--- config.mk ---
export PLATFORM = ihp-sg13g2
export DESIGN_NAME = pulse_generator_flat
export DESIGN_NICKNAME = d
export VERILOG_FILES = /design/src/rtl/pulse_generator_if.sv /design/src/rtl/pulse_generator.sv /design/src/flat_wrapper.sv
export SDC_FILE = /design/constraint.sdc
export NUM_CORES = 1
export LEC_CHECK = 0
export BUFFER_PORTS_ARGS = -buffer_cell sg13g2_buf_2
export CAP_MARGIN = 20
export CORE_ASPECT_RATIO = 1.75
export CORE_MARGIN = 24
export CORE_UTILIZATION = 40
export CTS_CLUSTER_SIZE = 7
export DETAILED_ROUTE_END_ITERATION = 8
export PLACE_DENSITY = 0.66
export SLEW_MARGIN = 25
export SYNTH_ARGS = -nofsm -noshare
export SYNTH_HDL_FRONTEND = slang
export SYNTH_SLANG_ARGS = --single-unit
--- constraint.sdc ---
create_clock -name i_clk -period 1.44 [get_ports i_clk]
set_clock_uncertainty 0.1 [all_clocks]
set_input_delay 0 -clock i_clk [delete_from_list [all_inputs] [get_ports i_clk]]
set_output_delay 0 -clock i_clk [all_outputs]
set_load 0.05 [all_outputs]
--- src/rtl/pulse_generator_if.sv ---
// Control/status bundle for pulse_generator: burst request fields in, pulse line and status out.
// The master side drives the request; the slave side is the generator itself.
interface pulse_generator_if #(
    parameter int unsigned CNT_W = 16,
    parameter int unsigned NUM_W = 8
) ();

    logic             i_ena;
    logic             i_start;
    logic             i_abort;
    logic [CNT_W-1:0] i_width;
    logic [CNT_W-1:0] i_gap;
    logic [NUM_W-1:0] i_count;
    logic             o_pulse;
    logic             o_busy;
    logic             o_done;

    modport master (
        output i_ena,
        output i_start,
        output i_abort,
        output i_width,
        output i_gap,
        output i_count,
        input  o_pulse,
        input  o_busy,
        input  o_done
    );

    modport slave (
        input  i_ena,
        input  i_start,
        input  i_abort,
        input  i_width,
        input  i_gap,
        input  i_count,
        output o_pulse,
        output o_busy,
        output o_done
    );

endinterface

--- src/rtl/pulse_generator.sv ---
// Burst pulse generator: N pulses of W active cycles separated by G idle cycles.
// All outputs come straight from flops, so the pulse line is glitch-free.
module pulse_generator #(
    parameter string       POLARITY = "HIGH",
    parameter int unsigned CNT_W    = 16,
    parameter int unsigned NUM_W    = 8
) (
    input logic               i_clk,
    input logic               i_rst_n,
    pulse_generator_if.slave  bus
);

    localparam logic IdleLvl = (POLARITY == "LOW") ? 1'b1 : 1'b0;

    typedef enum logic [1:0] {StIdle, StActive, StGap} state_e;

    state_e           state_q, state_d;
    logic [CNT_W-1:0] cnt_q, cnt_d;
    logic [CNT_W-1:0] width_q, width_d;
    logic [CNT_W-1:0] gap_q, gap_d;
    logic [NUM_W-1:0] num_q, num_d;
    logic             pulse_q, pulse_d;
    logic             busy_q, busy_d;
    logic             done_q, done_d;
    logic             done_evt;

    logic [CNT_W-1:0] width_eff;
    logic [CNT_W-1:0] gap_eff;
    logic             start_ok;
    logic             phase_last;
    logic             pulse_last;

    // Zero-length phases are promoted to one cycle so the down-counters never wrap.
    assign width_eff  = (bus.i_width == '0) ? CNT_W'(1) : bus.i_width;
    assign gap_eff    = (bus.i_gap == '0) ? CNT_W'(1) : bus.i_gap;
    assign start_ok   = bus.i_start & ~bus.i_abort;
    assign phase_last = (cnt_q == CNT_W'(1));
    assign pulse_last = (num_q == NUM_W'(1));

    always_ff @(posedge i_clk or negedge i_rst_n) begin
        if (!i_rst_n) begin
            state_q <= StIdle;
            cnt_q   <= '0;
            width_q <= '0;
            gap_q   <= '0;
            num_q   <= '0;
            pulse_q <= IdleLvl;
            busy_q  <= 1'b0;
            done_q  <= 1'b0;
        end else if (bus.i_ena) begin
            state_q <= state_d;
            cnt_q   <= cnt_d;
            width_q <= width_d;
            gap_q   <= gap_d;
            num_q   <= num_d;
            pulse_q <= pulse_d;
            busy_q  <= busy_d;
            done_q  <= done_d;
        end
    end

    always_comb begin
        state_d  = state_q;
        cnt_d    = cnt_q;
        width_d  = width_q;
        gap_d    = gap_q;
        num_d    = num_q;
        done_evt = 1'b0;
        unique case (state_q)
            StIdle: begin
                if (start_ok) begin
                    if (bus.i_count != '0) begin
                        width_d = width_eff;
                        gap_d   = gap_eff;
                        num_d   = bus.i_count;
                        cnt_d   = width_eff;
                        state_d = StActive;
                    end else begin
                        done_evt = 1'b1;
                    end
                end
            end
            StActive: begin
                if (bus.i_abort) begin
                    state_d = StIdle;
                    cnt_d   = '0;
                    num_d   = '0;
                end else if (phase_last) begin
                    if (pulse_last) begin
                        state_d  = StIdle;
                        cnt_d    = '0;
                        num_d    = '0;
                        done_evt = 1'b1;
                    end else begin
                        state_d = StGap;
                        cnt_d   = gap_q;
                        num_d   = num_q - NUM_W'(1);
                    end
                end else begin
                    cnt_d = cnt_q - CNT_W'(1);
                end
            end
            StGap: begin
                if (bus.i_abort) begin
                    state_d = StIdle;
                    cnt_d   = '0;
                    num_d   = '0;
                end else if (phase_last) begin
                    state_d = StActive;
                    cnt_d   = width_q;
                end else begin
                    cnt_d = cnt_q - CNT_W'(1);
                end
            end
            default: begin
                state_d = StIdle;
                cnt_d   = '0;
                num_d   = '0;
            end
        endcase
    end

    // Outputs are decoded from the next state and registered alongside it.
    always_comb begin
        pulse_d = (state_d == StActive) ? ~IdleLvl : IdleLvl;
        busy_d  = (state_d != StIdle);
        done_d  = done_evt;
    end

    assign bus.o_pulse = pulse_q;
    assign bus.o_busy  = busy_q;
    assign bus.o_done  = done_q;

endmodule

--- src/flat_wrapper.sv ---
// flat-port wrapper written by rule: the top's interface ports become plain ports
module pulse_generator_flat 
#(
    parameter string       POLARITY = "    ",
    parameter int unsigned CNT_W    = 16,
    parameter int unsigned NUM_W    = 8
)
  (i_clk, i_rst_n, bus_i_ena, bus_i_start, bus_i_abort, bus_i_width, bus_i_gap, bus_i_count, bus_o_pulse, bus_o_busy, bus_o_done);
  pulse_generator_if #(.CNT_W(CNT_W), .NUM_W(NUM_W)) bus_i ();
  input logic i_clk;
  input logic i_rst_n;
  input wire logic [$bits(bus_i.i_ena)-1:0] bus_i_ena;
  input wire logic [$bits(bus_i.i_start)-1:0] bus_i_start;
  input wire logic [$bits(bus_i.i_abort)-1:0] bus_i_abort;
  input wire logic [$bits(bus_i.i_width)-1:0] bus_i_width;
  input wire logic [$bits(bus_i.i_gap)-1:0] bus_i_gap;
  input wire logic [$bits(bus_i.i_count)-1:0] bus_i_count;
  output wire logic [$bits(bus_i.o_pulse)-1:0] bus_o_pulse;
  output wire logic [$bits(bus_i.o_busy)-1:0] bus_o_busy;
  output wire logic [$bits(bus_i.o_done)-1:0] bus_o_done;
  assign bus_i.i_ena = bus_i_ena;
  assign bus_i.i_start = bus_i_start;
  assign bus_i.i_abort = bus_i_abort;
  assign bus_i.i_width = bus_i_width;
  assign bus_i.i_gap = bus_i_gap;
  assign bus_i.i_count = bus_i_count;
  assign bus_o_pulse = bus_i.o_pulse;
  assign bus_o_busy = bus_i.o_busy;
  assign bus_o_done = bus_i.o_done;
  pulse_generator #(.POLARITY(POLARITY), .CNT_W(CNT_W), .NUM_W(NUM_W)) u_core (.i_clk(i_clk), .i_rst_n(i_rst_n), .bus(bus_i));
endmodule
==> impl_results.md, run 1 <==
- TritonCTS clock tree: built
- Fraction of layout cells with a size suffix above 1: 20.1%
- Post-synthesis sequential area ratio: 47.1%
- Critical Path End Type: flip-flop
- I/O Pins: 48
- Crit path required time: 1.51 ns
- FF-to-FF End: u_core.cnt_q[1]
- Unrepaired setup endpoints after global routing: yes
- TritonCTS Buffers: 17
- Starting Density: 40.8%
- Die X-Extent: 142 microns
- Reg2reg setup slack: -0.04 ns
- Setup Viol. Count Final: 3
- Tap Count: 0
- Worst path arrival time: 1.54 ns
- Post-DP Area: 7240 sq um
- Final nets: 598
- Setup crit start kind: flip-flop
- MaxCap Viol Count: 0
- VDD IR max: 7140 uV
- Status: finished, violations left
- First-pass GRT wire length: 24500 microns
- CTS clk-pin slew, worst paths: 0.03 ns
- Row count: 43
- Final Critical Period: 1.48 ns
- Largest net degree at the start of global routing: 17
- Final Slew Violations: 0
- Clk sink count: 60
- Area growth syn-to-layout: 45.0%
- Routed wire length: 16100 microns
- Final period util: 102%
- Finished Cell Area: 9040 sq um
- Post-DRT Antenna Nets: 0
- Area of the multi-input gates: 3170 sq um
- Drt drc: 0
- Worst Tran Pin Value: 0.263 ns
- H-tree lvl count: 4
- Reg area: 2950 sq um
- Max FO, Critical Path: 7
- Max-Slew Margin vs Limit: 89.5%
- Synthesized area: 6240 sq um
- Max incr delay on CP: 0.24 ns
- Via density: 6.58
- FF-to-FF Start: u_core.cnt_q[10]
- Hold endpoint: u_core.gap_q[10]
- Design Power: 7.36 mW
- DP Worst Slack: -0.0619 ns
- Wirelength per Cell: 28.5 microns
- Synthesized instance count: 368
- Port Buffers: 47
- Global Route Usage Sum: 7.46%
- Largest delay contributor family on the critical path: simple AND/OR/NAND/NOR gates
- Number of synthesized register bits: 60
- 1st-pass router iterations: 5
- Worst hold path depth: 3
- WHS: 0.169 ns
- Core area: 15300 sq um
- Avg Cell Area, Syn: 17.0 sq um
- YS warnings: 1
- Number of antenna diodes: 0
- Hold Crit Start: bus_i_gap[10]
- Pins over their fanout limit: 1
- FF-to-FF path depth: 8
- Fillers: 788
- Placed cells: 475
- Failing checks: fanout limit, setup timing
- Net Count, Synth: 413
- Antenna violations before repair: 0
- Max frequency: 678 MHz
- Vias: 3726
- Final cell count without fillers: 566
- Synth cell types: 31
- Crit path kind: flip-flop to flip-flop
- Maximum buffer depth of the clock tree: 2
- Root Driver: buf_8
- Lkg Pwr: 468 nW
- CP max stage cell: nor3_2
- Clock Latency Late Sink: 0.30 ns
- Final Hold Viols: 0
- PwrDens: 814 nW/um^2
- Tightest Hold Check Type: input port to flip-flop
- CP Buf/Inv Count: 3
- Routability cong.: 0.484
- Die area: 30400 sq um
- Vias in the first global route: 3620
- Fin worst setup slack: -0.0354 ns
- Initial DRC Count: 253
- DP HPWL: 12400 microns
- Vert. Die Dim: 213 microns
- Worst path cell trace: nor4_2, buf_2, nand3_1, nor3_2, buf_8, buf_1, a221oi_1, a22oi_1
- Ys flop type: dfrbpq_1
- Overflow after GRT: 0
cells by family (layout without fill, tap and decap cells):
| group | after synthesis | in the layout | share of synthesized area, % |
|---|---|---|---|
| compound gates | 104 | 104 | 17.6 |
| xor+xnor | 5 | 5 | 1.16 |
| buf+inv | 31 | 229 | 3.32 |
| flops | 60 | 60 | 47.1 |
| mux | 32 | 32 | 9.31 |
| simple gates | 136 | 136 | 21.5 |
per-stage QoR:
step                      utilization (%)  setup TNS [ns]
after floorplan                         -         -0.0304
after global placement               47.3          -0.103
after detailed placement             47.4          -0.152
after CTS                            57.9               0
after global routing                 59.1          -0.620
final                                59.1         -0.0641
final cells by class:
type                            count  area share, %
Clock buffer                       28           9.17
Clock inverter                      4          0.241
Inverter                           15          0.903
Sequential cell                    60           32.6
Timing Repair Buffer              182           22.0
Multi-Input combinational cell    277           35.1
layer usage:
| metal | wire length [microns] | track usage, % | up-vias |
|---|---|---|---|
| Metal1 | - | - | 1829 |
| Metal2 | 8780 | 20.6 | 1719 |
| Metal3 | 5960 | 9.81 | 178 |
| Metal4 | 1370 | 0.696 | 0 |
| Metal5 | 0 | 0 | - |
cell usage in the layout (no fill, tap or decap), types with 2 or more instances in the layout:
cell / netlist / final
nand2b_1: 10 / 10
a221oi_1: 19 / 19
buf_2: 1 / 65
nor4_1: 19 / 15
nand4_1: 9 / 9
nand3_1: 10 / 10
buf_8: 0 / 9
dfrbpq_1: 60 / 55
and4_1: 5 / 5
nor4_2: 4 / 8
a21o_1: 10 / 10
xnor2_1: 3 / 3
nor3_1: 11 / 10
a22oi_1: 9 / 9
nor2b_1: 5 / 4
nor2_1: 19 / 18
a21oi_1: 24 / 21
nand2_2: 1 / 2
nand2_1: 24 / 23
dlygate4sd3_1: 0 / 45
buf_4: 1 / 2
buf_16: 0 / 16
mux2_1: 32 / 32
and2_1: 7 / 7
a21oi_2: 0 / 3
xor2_1: 2 / 2
inv_1: 15 / 19
o21ai_1: 42 / 42
nor3_2: 1 / 2
and3_1: 3 / 3
buf_1: 14 / 73
or4_1: 5 / 5
dfrbpq_2: 0 / 5
cell usage after synthesis, drive strengths merged, types with 7 or more instances:
cell / n / area share, %
dfrbpq: 60 / 47
o21ai: 42 / 6.1
mux2: 32 / 9.3
nand2: 25 / 3.0
a21oi: 24 / 3.5
nor4: 23 / 4.7
a221oi: 19 / 4.4
nor2: 19 / 2.2
buf: 16 / 2.0
inv: 15 / 1.3
nor3: 12 / 1.9
a21o: 10 / 2.0
nand2b: 10 / 1.5
nand3: 10 / 1.5
a22oi: 9 / 1.6
nand4: 9 / 1.6
and2: 7 / 1.0
repair_timing:
item,4_1_cts,5_1_grt
resized for setup,0,20
hold buffers,45,0
setup buffers,3,11
setup endpoints to repair,13,47
endpoints found under the hold margin,62,0
pin swaps,4,17
worst reg2reg max path, delay by kind of cell, from the launching register on:
family                 cells  stage delay (ns)
AO/OA/AOI/OAI              2             0.17
flip-flops                 1             0.19
buffers and inverters      3             0.34
AND/OR/NAND/NOR            3             0.55
where the power goes:
part	total (mW)	internal (mW)	switching [mW]
clock network	2.40	1.75	0.649
logic	1.58	0.765	0.819
registers	3.37	3.09	0.282
state kept, by name, indices dropped and copies added (netlist names):
register           flops
u_core.width_q        16
u_core.bus.o_busy      1
u_core.state_q         2
u_core.num_q           8
u_core.bus.o_done      1
u_core.cnt_q          16
u_core.gap_q          16
worst max path at each step:
stage	startpoint	end	slack, ns	cells past startpoint
2_1_floorplan	u_core.state_q[0]	u_core.cnt_q[12]	-0.01	7
3_3_place_gp	u_core.cnt_q[10]	u_core.cnt_q[0]	-0.07	6
3_5_place_dp	u_core.cnt_q[10]	u_core.cnt_q[0]	-0.06	6
4_1_cts	u_core.num_q[5]	u_core.cnt_q[8]	0.007	6
5_1_grt	u_core.cnt_q[10]	u_core.cnt_q[0]	-0.16	7
6_report	u_core.cnt_q[10]	u_core.cnt_q[1]	-0.04	8
Note: power is estimated with default switching activity, not from simulation.
==> run 2, diff against run 1 <==
- CORE_UTILIZATION: 40 -> 35
- PLACE_DENSITY: 0.66 -> 0.59
==> run 2 against run 1 <==
  * The run ends with fanout limit unresolved
  * Setup slack improved by 0.12 ns
  * Global-route usage decreased by 0.68 points
  * Hold slack improved by 0.0012 ns
  * Critical endpoint unchanged
  * Largest cell class unchanged
  * Utilization decreased by 7.7 points
  * Sequential share of layout area about the same
  * Clock power about the same
==> impl_results.md, run 2 (same netlist as run 1, synthesis figures left out) <==
- Global Route Usage Sum: 6.79% (-0.68 points)
- Overflow after GRT: 0 (unchanged)
- Number of antenna diodes: 0 (unchanged)
- Maximum buffer depth of the clock tree: 2 (unchanged)
- Antenna violations before repair: 0 (unchanged)
- Top flop regs: u_core.cnt_q (16), u_core.gap_q (16), u_core.width_q (16)
- Final Hold Viols: 0 (unchanged)
- I/O Pins: 48 (unchanged)
- Failing checks: fanout limit
- DRT Metal2 WL: 8770 microns (-0.18%)
- Worst path cell trace: nor2b_1, nand3_1, buf_4, nor4_2, buf_8, buf_8, nand3_1, a22oi_1
- DP HPWL: 12500 microns (+0.88%)
- H-tree lvl count: 4 (unchanged)
- Area growth syn-to-layout: 44.6%
- Die X-Extent: 149 microns (+4.6%)
- Max frequency: 736 MHz (+8.6%)
- Tap Count: 0 (unchanged)
- Core area: 17500 sq um (+15%)
- 1st-pass router iterations: 5 (unchanged)
- Crit path kind: flip-flop to flip-flop
- Port Buffers: 47 (unchanged)
- Clock Latency Late Sink: 0.29 ns (about the same)
- Routability cong.: 0.509 (+5.1%)
- CP max stage cell: dfrbpq_1
- Vert. Die Dim: 225 microns (+5.3%)
- Final core occ: 51.5% (-7.7 points)
- Root Driver: buf_8
- Routed wire length: 16000 microns (-0.89%)
- Commonest non-fill, non-tap cells in the layout: buf_1 (69), buf_2 (62), dfrbpq_1 (59), dlygate4sd3_1 (45), o21ai_1 (42)
- Clk sink count: 60 (unchanged)
- MaxCap Viol Count: 0 (unchanged)
- Via density: 6.58 (about the same)
- Drt drc: 0 (unchanged)
- Final Slew Violations: 0 (unchanged)
- Fraction of layout cells with a size suffix above 1: 19.2% (-0.96 points)
- Unrepaired setup endpoints after global routing: no
- CP Buf/Inv Count: 3 (unchanged)
- Worst path arrival time: 1.42 ns (-0.12 ns)
- Initial DRC Count: 203 (-20%)
- Die area: 33400 sq um (+10%)
- Starting Density: 35.6% (-5.2 points)
- Status: finished, violations left
- Final Critical Period: 1.36 ns (-0.117 ns)
- Post-DRT Antenna Nets: 0 (unchanged)
- Worst Tran Pin Value: 0.249 ns (-0.0141 ns)
- First-pass GRT wire length: 24900 microns (+1.6%)
- PwrDens: 811 nW/um^2 (-0.25%)
- Crit path required time: 1.50 ns (about the same)
- Lkg Pwr: 605 nW (+29%)
- Setup Viol. Count Final: 0 (-3)
- Post-DP Area: 7320 sq um (+1.1%)
- Max FO, Critical Path: 7 (unchanged)
- Metal4 routed WL: 1060 microns (-23%)
- Max incr delay on CP: 0.19 ns (-0.05 ns)
- Critical Path End Type: flip-flop
- Max-Slew Margin vs Limit: 90.1% (+0.56 points)
- Final nets: 595 (-0.50%)
- VDD IR max: 11400 uV (+59%)
- Row count: 46 (+7.0%)
- TritonCTS Buffers: 17 (unchanged)
- Vias in the first global route: 3683 (+1.7%)
- Largest delay contributor family on the critical path: simple AND/OR/NAND/NOR gates
- Final period util: 94.3% (-8.1 points)
- Placed cells: 480 (+1.1%)
- Setup crit start kind: flip-flop
- Pins over their fanout limit: 1 (unchanged)
- DR WL Metal3: 6140 microns (+3.0%)
- Most common cell after layout, fill and taps aside: buf_1
- TritonCTS clock tree: built
- CTS clk-pin slew, worst paths: 0.03 ns (about the same)
- Largest net degree at the start of global routing: 17 (unchanged)
- Vias: 3705 (-0.56%)
- Finished Cell Area: 9020 sq um (-0.26%)
- Tightest Hold Check Type: input port to flip-flop
- Wirelength per Cell: 28.4 microns (-0.37%)
- Final cell count without fillers: 563 (-0.53%)
## run 2: changes by cell type in the layout (fill, tap and decap cells not counted), sizes merged
cell  previous run  this run
buf            165       162
## run 2: final timing paths
path | startpoint | endpoint | slack (ns) | cells past startpoint
setup / recovery | u_core.cnt_q[0] | u_core.cnt_q[1] | 0.08 | 8
hold / removal | bus_i_ena | u_core.bus.o_done | 0.17 | 3
setup reg to reg | u_core.cnt_q[0] | u_core.cnt_q[1] | 0.08 | 8
hold reg to reg | u_core.bus.o_done | u_core.bus.o_done | 0.20 | 2
max in group asynchronous | i_rst_n | u_core.gap_q[13] | 0.51 | 4
min in group asynchronous | i_rst_n | u_core.width_q[7] | 0.23 | 2
## run 2: repair_timing
action	in CTS	in global routing
hold buffers	45	0
pin swaps	0	7
gates resized for setup	2	9
endpoints found under the setup margin	6	43
endpoints found under the hold margin	61	0
setup buffers	0	6
## run 2: metrics by stage
stage | setup slack [ns] | setup TNS, ns | power, mW | hold WS [ns]
floorplan | -0.0101 | -0.0304 | 4.21 | -0.00299
global placement | 0.0226 | 0 | 4.79 | 0.0965
detailed placement | -0.0182 | -0.0182 | 4.80 | 0.0960
CTS | 0.0121 | 0 | 7.32 | 0.145
global route | 0.00334 | 0 | 7.64 | 0.161
finish | 0.0818 | 0 | 7.32 | 0.170
## run 2: layout make-up
class / instances / area [sq um]
sequential: 60 / 2940
timing repair buffer: 179 / 2000
fill: 989 / 8510
clock buffer: 28 / 829
inverter: 15 / 81.6
multi-input combinational: 277 / 3140
clock inverter: 4 / 21.8
## run 2: metal layers
metal   part of all wire, %  track usage [%]  vias up
Metal5                    0                0        -
Metal4                  6.6            0.243        0
Metal3                   38             9.46      158
Metal2                   55             18.4     1718
Metal1                    -                -     1829
## run 2: tightest hold or removal path, cell delays in order
cell,delay (ns)
dlygate4sd3_1,0.35
buf_2,0.11
a21oi_1,0.07
## run 2: where the power goes
| part | switching, mW | internal, mW | total (mW) |
|---|---|---|---|
| logic | 0.798 | 0.751 | 1.55 |
| clock network | 0.645 | 1.75 | 2.40 |
| registers | 0.294 | 3.08 | 3.37 |
| total | 1.74 | 5.58 | 7.32 |
==> run 3, diff against run 2 <==
- BUFFER_PORTS_ARGS: -buffer_cell sg13g2_buf_2 -> unset
- DONT_BUFFER_PORTS: unset -> 1
- PLACE_DENSITY: 0.59 -> 0.56
==> run 3 against run 2 <==
  * The run ends with fanout limit, setup timing unresolved
  * Register-to-register slack got worse by 0.09 ns
  * Cell count fell by 7.6%
  * Clock-buffer cell count unchanged
  * Die area is the same
  * Critical path type unchanged
  * Design area fell by 4.5%
==> impl_results.md, run 3 (same netlist as run 1, synthesis figures left out) <==
- Antenna violations before repair: 0 (unchanged)
- Root Driver: buf_8
- H-tree lvl count: 4 (unchanged)
- Final core occ: 49.1% (-2.3 points)
- Core area: 17500 sq um (unchanged)
- Number of antenna diodes: 0 (unchanged)
- Setup Viol. Count Final: 1 (+1)
- Via density: 6.85 (+4.1%)
- VDD IR max: 8700 uV (-24%)
- Critical Path End Type: flip-flop
- PwrDens: 848 nW/um^2 (+4.5%)
- Setup crit start kind: flip-flop
- Fraction of layout cells with a size suffix above 1: 11.7% (-7.5 points)
- I/O Pins: 48 (unchanged)
- Max FO, Critical Path: 4 (-3)
- Most common cell after layout, fill and taps aside: buf_1
- Post-DRT Antenna Nets: 0 (unchanged)
- Die area: 33400 sq um (unchanged)
- Worst Tran Pin Value: 0.285 ns (+0.0363 ns)
- Lkg Pwr: 624 nW (+3.1%)
- MaxCap Viol Count: 0 (unchanged)
- Largest net degree at the start of global routing: 61 (+44)
- First-pass GRT wire length: 23800 microns (-4.7%)
- Worst path arrival time: 1.49 ns (+0.07 ns)
- Crit path kind: flip-flop to flip-flop
- Area growth syn-to-layout: 38.1%
- Final period util: 100% (+6.1 points)
- DP HPWL: 12200 microns (-2.4%)
- Overflow after GRT: 0 (unchanged)
- Starting Density: 35.6% (unchanged)
- TritonCTS Buffers: 17 (unchanged)
- Final Critical Period: 1.45 ns (+0.0877 ns)
- Status: finished, violations left
- Top flop regs: u_core.cnt_q (16), u_core.gap_q (16), u_core.width_q (16)
- Pins over their fanout limit: 2 (+1)
- DP Worst Slack: -0.0388 ns (-0.0206 ns)
- Vias: 3561 (-3.9%)
- Initial DRC Count: 263 (+30%)
- Failing checks: fanout limit, setup timing
- Final Hold Viols: 0 (unchanged)
- Clock Latency Late Sink: 0.30 ns (about the same)
- Crit path required time: 1.48 ns (-0.02 ns)
- Tightest Hold Check Type: input port to flip-flop
- Port Buffers: 0 (-100%)
- Design Power: 7.30 mW (-0.23%)
- Final nets: 552 (-7.2%)
- Final cell count without fillers: 520 (-7.6%)
- CTS clk-pin slew, worst paths: 0.03 ns (about the same)
- Row count: 46 (unchanged)
- Max-Slew Margin vs Limit: 88.6% (-1.4 points)
- Maximum buffer depth of the clock tree: 2 (unchanged)
- Unrepaired setup endpoints after global routing: yes
- Fin worst setup slack: -0.00595 ns (-0.0877 ns)
- Max frequency: 692 MHz (-6.1%)
- Routability cong.: 0.534 (+4.9%)
- Tap Count: 0 (unchanged)
- 1st-pass router iterations: 5 (unchanged)
- Wirelength per Cell: 30.8 microns (+8.4%)
- Clk sink count: 60 (unchanged)
- Commonest non-fill, non-tap cells in the layout: buf_1 (75), dfrbpq_1 (55), dlygate4sd3_1 (45), o21ai_1 (42), mux2_1 (32)
- Vias in the first global route: 3334 (-9.5%)
- Final Slew Violations: 0 (unchanged)
- Routed wire length: 16000 microns (+0.16%)
- Die X-Extent: 149 microns (unchanged)
- Global Route Usage Sum: 6.63% (-0.16 points)
- TritonCTS clock tree: built
- Placed cells: 427 (-11%)
- Drt drc: 0 (unchanged)
- Vert. Die Dim: 225 microns (unchanged)
run 3: changes by cell type in the layout (fill, tap and decap cells not counted), sizes merged:
cell / previous run / this run
buf: 162 / 119
run 3: metrics by stage:
| stage | TNS [ns] | instance area, sq um | hold WS (ns) |
|---|---|---|---|
| after global placement | -0.0576 | 6780 | -0.0178 |
| after detailed placement | -0.121 | 6780 | -0.0178 |
| after CTS | 0 | 8380 | -0.247 |
| final | -0.00595 | 8610 | 0.0203 |
| after global routing | -0.591 | 8610 | 0.0349 |
| after floorplan | -0.0304 | 6250 | -0.00299 |
run 3: area by class of cell:
type / instances / area (sq um)
Fill cell: 1009 / 8910
Inverter: 15 / 81.6
Sequential cell: 60 / 2950
Clock buffer: 28 / 829
Timing Repair Buffer: 136 / 1600
Clock inverter: 4 / 21.8
Multi-Input combinational cell: 277 / 3130
run 3: power by group:
group | total (mW) | switching (mW) | internal (mW)
sequential | 3.38 | 0.296 | 3.09
clock | 2.41 | 0.653 | 1.75
combinational | 1.51 | 0.792 | 0.721
run 3: what timing repair did:
action | CTS | global route
setup endpoints to repair | 9 | 35
setup buffers | 2 | 12
hold endpoints to repair | 120 | 60
pin swaps | 3 | 20
gates resized for setup | 2 | 19
hold buffers | 44 | 2
run 3: path summary, 6_finish.rpt:
kind	startpoint	end	slack (ns)	cells after the start
worst max-delay path	u_core.cnt_q[14]	u_core.cnt_q[0]	-0.006	9
worst min-delay path	bus_i_count[5]	u_core.bus.o_done	0.02	6
worst max register to register	u_core.cnt_q[14]	u_core.cnt_q[0]	-0.006	9
worst min register to register	u_core.gap_q[0]	u_core.gap_q[0]	0.19	2
max in group asynchronous	i_rst_n	u_core.width_q[9]	0.91	2
min in group asynchronous	i_rst_n	u_core.num_q[5]	0.29	2
run 3: routing by layer:
| layer | up-vias | GRT usage [%] | wire length (microns) |
|---|---|---|---|
| Metal1 | 1737 | - | - |
| Metal2 | 1662 | 17.9 | 8700 |
| Metal3 | 162 | 9.11 | 6240 |
| Metal4 | 0 | 0.445 | 1050 |
| Metal5 | - | 0 | 0 |
run 3: worst max-delay path, cell delays in order (launching register included):
cell	delay (ns)
dfrbpq_1	0.20
nor2_1	0.15
buf_1	0.12
nand3_1	0.11
buf_1	0.09
buf_1	0.07
nor4_1	0.13
buf_2	0.13
a21oi_1	0.07
a22oi_1	0.12
